==> src/rtl/bg_tile_fetcher_pkg.sv <==
// Shared PPU definitions for the background tile fetcher and its helpers.
package bg_tile_fetcher_pkg;

  typedef enum logic [2:0] {
    IDLE,
    MAP0,
    MAP1,
    LO0,
    LO1,
    HI0,
    HI1,
    PUSH
  } bg_fetch_state_t;

  localparam logic [12:0] BG_MAP0_BASE     = 13'h1800;
  localparam logic [12:0] BG_MAP1_BASE     = 13'h1C00;
  localparam logic [12:0] TILE_SIGNED_BASE = 13'h1000;

endpackage

==> src/rtl/bg_tile_fetcher_if.sv <==
// VRAM read port and BG pixel shifter write port seen by the tile fetcher.
interface bg_tile_fetcher_if;
  logic [12:0] vram_addr;
  logic        vram_rd;
  logic [7:0]  vram_data;
  logic [7:0]  md;
  logic        lo_strobe;
  logic        hi_strobe;
  logic        load_pulse;
  logic        shifter_ready;

  modport master (
    output vram_addr, vram_rd, md, lo_strobe, hi_strobe, load_pulse,
    input  vram_data, shifter_ready
  );

  modport slave (
    input  vram_addr, vram_rd, md, lo_strobe, hi_strobe, load_pulse,
    output vram_data, shifter_ready
  );
endinterface

==> src/rtl/bg_tile_fetcher_addr_gen.sv <==
// Combinational BG map and tile-data address generation (shared with the window fetcher).
module bg_tile_addr_gen
  import bg_tile_fetcher_pkg::*;
(
  input  logic        map_sel,
  input  logic        tile_sel,
  input  logic [7:0]  scx,
  input  logic [7:0]  scy,
  input  logic [7:0]  ly,
  input  logic [4:0]  tile_x,
  input  logic [7:0]  tile,
  input  logic        plane,
  output logic [12:0] map_addr,
  output logic [12:0] tile_addr
);

  logic [7:0]  yy;
  logic [2:0]  row;
  logic [4:0]  col;
  logic [11:0] tile_off;

  // Scrolled line/column give the map entry; signed tile numbers are offsets from the 0x1000 base.
  always_comb begin
    yy        = ly + scy;
    row       = yy[2:0];
    col       = scx[7:3] + tile_x;
    map_addr  = (map_sel ? BG_MAP1_BASE : BG_MAP0_BASE) | {3'b000, yy[7:3], col};
    tile_off  = {tile, row, plane};
    tile_addr = tile_sel ? {1'b0, tile_off} : TILE_SIGNED_BASE + {tile[7], tile_off};
  end

endmodule

==> src/rtl/bg_tile_fetcher.sv <==
// Background tile fetcher: reads map entry and both bitplanes, then hands the tile to the shifter.
module bg_tile_fetcher
  import bg_tile_fetcher_pkg::*;
(
  input  logic                clk,
  input  logic                rst_n,
  input  logic                line_start,
  input  logic                line_end,
  input  logic                stall,
  input  logic                lcdc_map_sel,
  input  logic                lcdc_tile_sel,
  input  logic [7:0]          scx,
  input  logic [7:0]          scy,
  input  logic [7:0]          ly,
  bg_tile_fetcher_if.master   bus,
  output logic [4:0]          tile_x,
  output logic                busy
);

  bg_fetch_state_t state, next_state;

  logic [7:0]  tile_q;
  logic [7:0]  md_q;
  logic        rd_q;
  logic [12:0] map_addr;
  logic [12:0] tile_addr;
  logic [12:0] addr_w;
  logic        rd_w;
  logic        lo_w;
  logic        hi_w;
  logic        load_w;
  logic        tile_x_inc;
  logic        tile_x_clr;
  logic        tile_cap;
  logic [7:0]  md_w;

  bg_tile_addr_gen u_addr_gen (
    .map_sel   (lcdc_map_sel),
    .tile_sel  (lcdc_tile_sel),
    .scx       (scx),
    .scy       (scy),
    .ly        (ly),
    .tile_x    (tile_x),
    .tile      (tile_q),
    .plane     (state == HI0),
    .map_addr  (map_addr),
    .tile_addr (tile_addr)
  );

  // Address mux: map address in MAP0, plane address in LO0/HI0, zero otherwise.
  always_comb begin
    addr_w = 13'h0000;
    case (state)
      MAP0:     addr_w = map_addr;
      LO0, HI0: addr_w = tile_addr;
      default:  addr_w = 13'h0000;
    endcase
  end

  // Next state and strobes; line_end beats stall, stall beats line_start, and a capture only happens if the read really went out last cycle.
  always_comb begin
    next_state = state;
    rd_w       = 1'b0;
    lo_w       = 1'b0;
    hi_w       = 1'b0;
    load_w     = 1'b0;
    tile_x_inc = 1'b0;
    tile_x_clr = 1'b0;
    tile_cap   = 1'b0;
    if (line_end) begin
      next_state = IDLE;
    end else if (stall) begin
      next_state = state;
    end else if (line_start) begin
      next_state = MAP0;
      tile_x_clr = 1'b1;
    end else begin
      case (state)
        IDLE: next_state = IDLE;
        MAP0: begin
          rd_w       = 1'b1;
          next_state = MAP1;
        end
        MAP1: begin
          if (rd_q) begin
            tile_cap   = 1'b1;
            next_state = LO0;
          end else begin
            next_state = MAP0;
          end
        end
        LO0: begin
          rd_w       = 1'b1;
          next_state = LO1;
        end
        LO1: begin
          if (rd_q) begin
            lo_w       = 1'b1;
            next_state = HI0;
          end else begin
            next_state = LO0;
          end
        end
        HI0: begin
          rd_w       = 1'b1;
          next_state = HI1;
        end
        HI1: begin
          if (rd_q) begin
            hi_w       = 1'b1;
            next_state = PUSH;
          end else begin
            next_state = HI0;
          end
        end
        PUSH: begin
          if (bus.shifter_ready) begin
            load_w     = 1'b1;
            tile_x_inc = 1'b1;
            next_state = MAP0;
          end
        end
        default: next_state = IDLE;
      endcase
    end
  end

  // Plane byte follows VRAM during a strobe and otherwise holds the last plane presented.
  always_comb begin
    md_w = (lo_w || hi_w) ? bus.vram_data : md_q;
  end

  assign bus.vram_addr  = addr_w;
  assign bus.vram_rd    = rd_w;
  assign bus.md         = md_w;
  assign bus.lo_strobe  = lo_w;
  assign bus.hi_strobe  = hi_w;
  assign bus.load_pulse = load_w;
  assign busy           = (state != IDLE);

  // State, tile counter, captured tile number and held plane byte; rd_q tracks whether VRAM data is fresh.
  always_ff @(posedge clk) begin
    if (!rst_n) begin
      state  <= IDLE;
      tile_x <= 5'd0;
      tile_q <= 8'h00;
      md_q   <= 8'h00;
      rd_q   <= 1'b0;
    end else begin
      state <= next_state;
      rd_q  <= rd_w;
      md_q  <= md_w;
      if (tile_cap) begin
        tile_q <= bus.vram_data;
      end
      if (tile_x_clr) begin
        tile_x <= 5'd0;
      end else if (tile_x_inc) begin
        tile_x <= tile_x + 5'd1;
      end
    end
  end

endmodule
==> src/flat_wrapper.sv <==
// flat-port wrapper written by rule: the top's interface ports become plain ports
module bg_tile_fetcher_flat import bg_tile_fetcher_pkg::*;
  (clk, rst_n, line_start, line_end, stall, lcdc_map_sel, lcdc_tile_sel, scx, scy, ly, tile_x, busy, bus_vram_addr, bus_vram_rd, bus_md, bus_lo_strobe, bus_hi_strobe, bus_load_pulse, bus_vram_data, bus_shifter_ready);
  bg_tile_fetcher_if bus_i ();
  input  logic clk;
  input  logic rst_n;
  input  logic line_start;
  input  logic line_end;
  input  logic stall;
  input  logic lcdc_map_sel;
  input  logic lcdc_tile_sel;
  input  logic [7:0] scx;
  input  logic [7:0] scy;
  input  logic [7:0] ly;
  output logic [4:0] tile_x;
  output logic busy;
  output wire logic [$bits(bus_i.vram_addr)-1:0] bus_vram_addr;
  output wire logic [$bits(bus_i.vram_rd)-1:0] bus_vram_rd;
  output wire logic [$bits(bus_i.md)-1:0] bus_md;
  output wire logic [$bits(bus_i.lo_strobe)-1:0] bus_lo_strobe;
  output wire logic [$bits(bus_i.hi_strobe)-1:0] bus_hi_strobe;
  output wire logic [$bits(bus_i.load_pulse)-1:0] bus_load_pulse;
  input wire logic [$bits(bus_i.vram_data)-1:0] bus_vram_data;
  input wire logic [$bits(bus_i.shifter_ready)-1:0] bus_shifter_ready;
  assign bus_vram_addr = bus_i.vram_addr;
  assign bus_vram_rd = bus_i.vram_rd;
  assign bus_md = bus_i.md;
  assign bus_lo_strobe = bus_i.lo_strobe;
  assign bus_hi_strobe = bus_i.hi_strobe;
  assign bus_load_pulse = bus_i.load_pulse;
  assign bus_i.vram_data = bus_vram_data;
  assign bus_i.shifter_ready = bus_shifter_ready;
  bg_tile_fetcher u_core (.clk(clk), .rst_n(rst_n), .line_start(line_start), .line_end(line_end), .stall(stall), .lcdc_map_sel(lcdc_map_sel), .lcdc_tile_sel(lcdc_tile_sel), .scx(scx), .scy(scy), .ly(ly), .bus(bus_i), .tile_x(tile_x), .busy(busy));
endmodule
==> config.mk <==
export PLATFORM = ihp-sg13g2
export DESIGN_NAME = bg_tile_fetcher_flat
export DESIGN_NICKNAME = d
export VERILOG_FILES = /design/src/rtl/bg_tile_fetcher_pkg.sv /design/src/rtl/bg_tile_fetcher_if.sv /design/src/rtl/bg_tile_fetcher_addr_gen.sv /design/src/rtl/bg_tile_fetcher.sv /design/src/flat_wrapper.sv
export SDC_FILE = /design/constraint.sdc
export NUM_CORES = 1
export LEC_CHECK = 0
export BUFFER_PORTS_ARGS = -buffer_cell sg13g2_buf_2
export CAP_MARGIN = 30
export CORE_MARGIN = 20
export CORE_UTILIZATION = 56
export DETAILED_ROUTE_END_ITERATION = 8
export PLACE_DENSITY_LB_ADDON = 0.05
export SYNTH_ARGS = -nofsm -noshare
export SYNTH_HDL_FRONTEND = slang
export SYNTH_SLANG_ARGS = --single-unit
export TNS_END_PERCENT = 20
==> constraint.sdc <==
create_clock -name clk -period 3.3 [get_ports clk]
set_input_delay 0.33 -clock clk [delete_from_list [all_inputs] [get_ports clk]]
set_output_delay 0.33 -clock clk [all_outputs]
set_load 0.01 [all_outputs]
==> impl_results.md <==
* Reg2Reg Depth at 6
* Worst setup SP type: flip-flop
* Area of the core at approximately 5600 um^2
* Via density at roughly 5.3
* Vias in the first global route at 1853
* Synthesis-stage register bit count at 25
* Area delta synth->final at 24.36%
* Status: complete, no violations
* Final wirelength at roughly 7 mm
* Syn avg cell area at ~15 um^2
* Synth warn at 1
* CP Cell Sequence: buf_1 > inv_1 > a21oi_1 > buf_1 > nand2_1 > o21ai_1 > buf_2
* GRT Residual Overflow at 0
* CP dominant cell by count: buf_1
* Clock Pin Slew Worst Setup and Hold Paths at around 50 ps
* Initial cell density of the core at between 60% and 70%
* Initial antenna violation count at 0
* Tap cell count at 0
* # IOs at slightly above 70
* Least-Margin Pin Slew at ~320 ps
* Reg-to-Reg Start: u_core.state[1]$_SDFFE_PP0P_
* Cell Area, Synth at approximately 3400 um^2
* Initial drt markers at just under 50
* Count of hold-fix buffers inserted at cts at 0
* I/O Buffers at 67
* Row count at 19
* Total CTS buffers at 5
* Yosys top cell by area: dfrbpq_1
* P per Cell Area at about 140 nW/um^2
* Post-DR wirelength/cell at between 20 and 25 um
* Nature of the critical path endpoint: output pin
* Maximum vdd drop at approximately 1.8 mV
* CP max-delay cell: a21oi_1
* CTS Sinks at 25
* Pre-antenna DRT Iters at 4
* Worst skew pair latency at 190 ps
* Detailed Place HPWL at a little under 6 mm
* Largest net degree at the start of global routing at 9
* CTS root buffer: buf_4
* GRT Overall Usage at 7.178%
* Static leakage power at between 100 and 150 nW
* Final worst slack at 1554 ps
* Routed Antenna Nets at 0
* Crit path launch: u_core.state[0]$_SDFFE_PP0P_
* Clk_skew at roughly 3.6 ps
* Synth cell count leaders: and2_1 (25), dfrbpq_1 (25), nand2_1 (24)
* First-pass GRT wire length at about 11 mm
* CP endpoint: bus_vram_addr[2]
* Max Cap Violations at 0
* Die area at around 14000 um^2
* CTS H-tree lvls at 2
* Top cell type's share of synthesized area at between 30 and 40%
* Die height at roughly 120 um
* Final Hold Fails at 0
* Power, Total at 0.5985 mW
* CP arrival at between 1000 and 1500 ps
* Final max-slew violation count at 0
* Critical Path RT at slightly below 3000 ps
* RSZ-0062 raised after global routing: no
* Post_cts resized at 0
* Synth area leaders: dfrbpq_1 (36%), mux2_1 (9.1%), and2_1 (6.7%), nand2_1 (5.1%), xnor2_1 (5.1%)
* Synth Flop Type: dfrbpq_1
* Antenna diodes at 0
* Final critical-path required period at between 1500 and 2000 ps
* FF-to-FF setup slack at between 1500 and 2000 ps
* Final Net Count at 371
* CP max stage delay at approximately 250 ps
* Relative slew slack at ~87%
* Final setup fails at 0
* Reg2reg end: u_core.tile_x[4]$_SDFFE_PP0P_
* DRC errors left at 0
* Register area share after synthesis at around 36%
* Synth Instances at approximately 230
* Yosys cell types at 30
* Max-fanout violation count at 0
* Pre-CTS worst setup slack at 1599 ps
* Longest Clk Path Bufs at 2
* Crit Path Max Fanout at 7
* CTS tree: done
* Vias at between 1500 and 2000
* Share of cells above drive strength 1 at approximately a quarter
* Post-CTS Repair Setup Buffers at 0
* Placer Congestion at a little over 0.5
* Total negative slack at 0 ps
* Die Wd at 118.0 um
* Max frequency at 572.9 MHz
* Worst Hold Class: input port to flip-flop
* Worst min-delay path startpoint: rst_n
* Crit share post-route at between 50% and 60%
* Final hold slack at about 330 ps
* Kind of critical path: flip-flop to output pin
metal layers:
layer | wire, um | track usage [%] | part of all wire [%] | vias up
Metal1 | - | - | - | 986
Metal2 | 3900 | 18.91 | 55 | 748
Metal3 | 3019 | 10.83 | 43 | 29
Metal4 | 150 | 0 | 2.1 | 0
Metal5 | 0 | 0 | 0 | -
worst max-delay path: cells and delay by family, from the launching register on:
family / cells / cell delay, ps
buf+inv: 4 / 610
compound gates: 2 / 300
flops: 1 / 230
simple gates: 1 / 80
flip-flops by register name, indices dropped and copies added, names as in the netlist:
name	cells
u_core.md_q	8
u_core.rd_q	1
u_core.state	3
u_core.tile_q	8
u_core.tile_x	5
stage by stage:
step,instance area [um^2],cells,util [%]
2_1_floorplan,3578,258,-
6_report,4233,332,75.80
5_1_grt,4233,332,75.80
3_5_place_dp,4144,324,74.20
3_3_place_gp,4144,324,74.20
4_1_cts,4233,332,75.80
where the power goes:
part	internal [mW]	switching (mW)
logic	0.0294	0.0377
registers	0.409	0.000298
clock network	0.0587	0.0636
worst min-delay path by stage:
stage	end	slack (ps)	cells past startpoint
after floorplan	u_core.tile_x[4]$_SDFFE_PP0P_	350	2
after global placement	u_core.tile_x[4]$_SDFFE_PP0P_	360	2
after detailed placement	u_core.tile_x[4]$_SDFFE_PP0P_	350	2
after CTS	u_core.md_q[7]$_SDFF_PN0_	320	2
after global routing	u_core.md_q[7]$_SDFF_PN0_	320	2
final	u_core.md_q[7]$_SDFF_PN0_	330	2
cells by family after synthesis:
group / count (synthesis) / share of synthesized area (%)
and+or+nand+nor: 108 / 28.25
AOI/OAI and AO/OA: 40 / 12.09
DFF: 25 / 35.98
xor gates and xnor gates: 23 / 9.809
buffers and inverters: 20 / 4.585
muxes: 17 / 9.062
other: 1 / 0.2132
layout by cell type, fill, tap and decap left out, types with 5 or more instances in the layout:
cell and instances:
and2_1 25, mux2_1 17, nor3_1 7, nand3_1 9
dfrbpq_1 25, xor2_1 11, a22oi_1 6, buf_2 67
o21ai_1 17, nand2_1 24, xnor2_1 12, a21oi_1 9
buf_4 5, inv_1 16, buf_1 6, a221oi_1 5
nor2_1 23, tiehi 25, or4_1 5
layout make-up:
class / count / area, um^2
Multi-Input combinational cell: 188 / 2016
Fill cell: 282 / 1352
Sequential cell: 25 / 1225
Timing Repair Buffer: 73 / 651.4
Tie cell: 25 / 181.4
Clock buffer: 5 / 72.58
Inverter: 13 / 70.76
Clock inverter: 3 / 16.33
(Power assumes the default switching activity.)
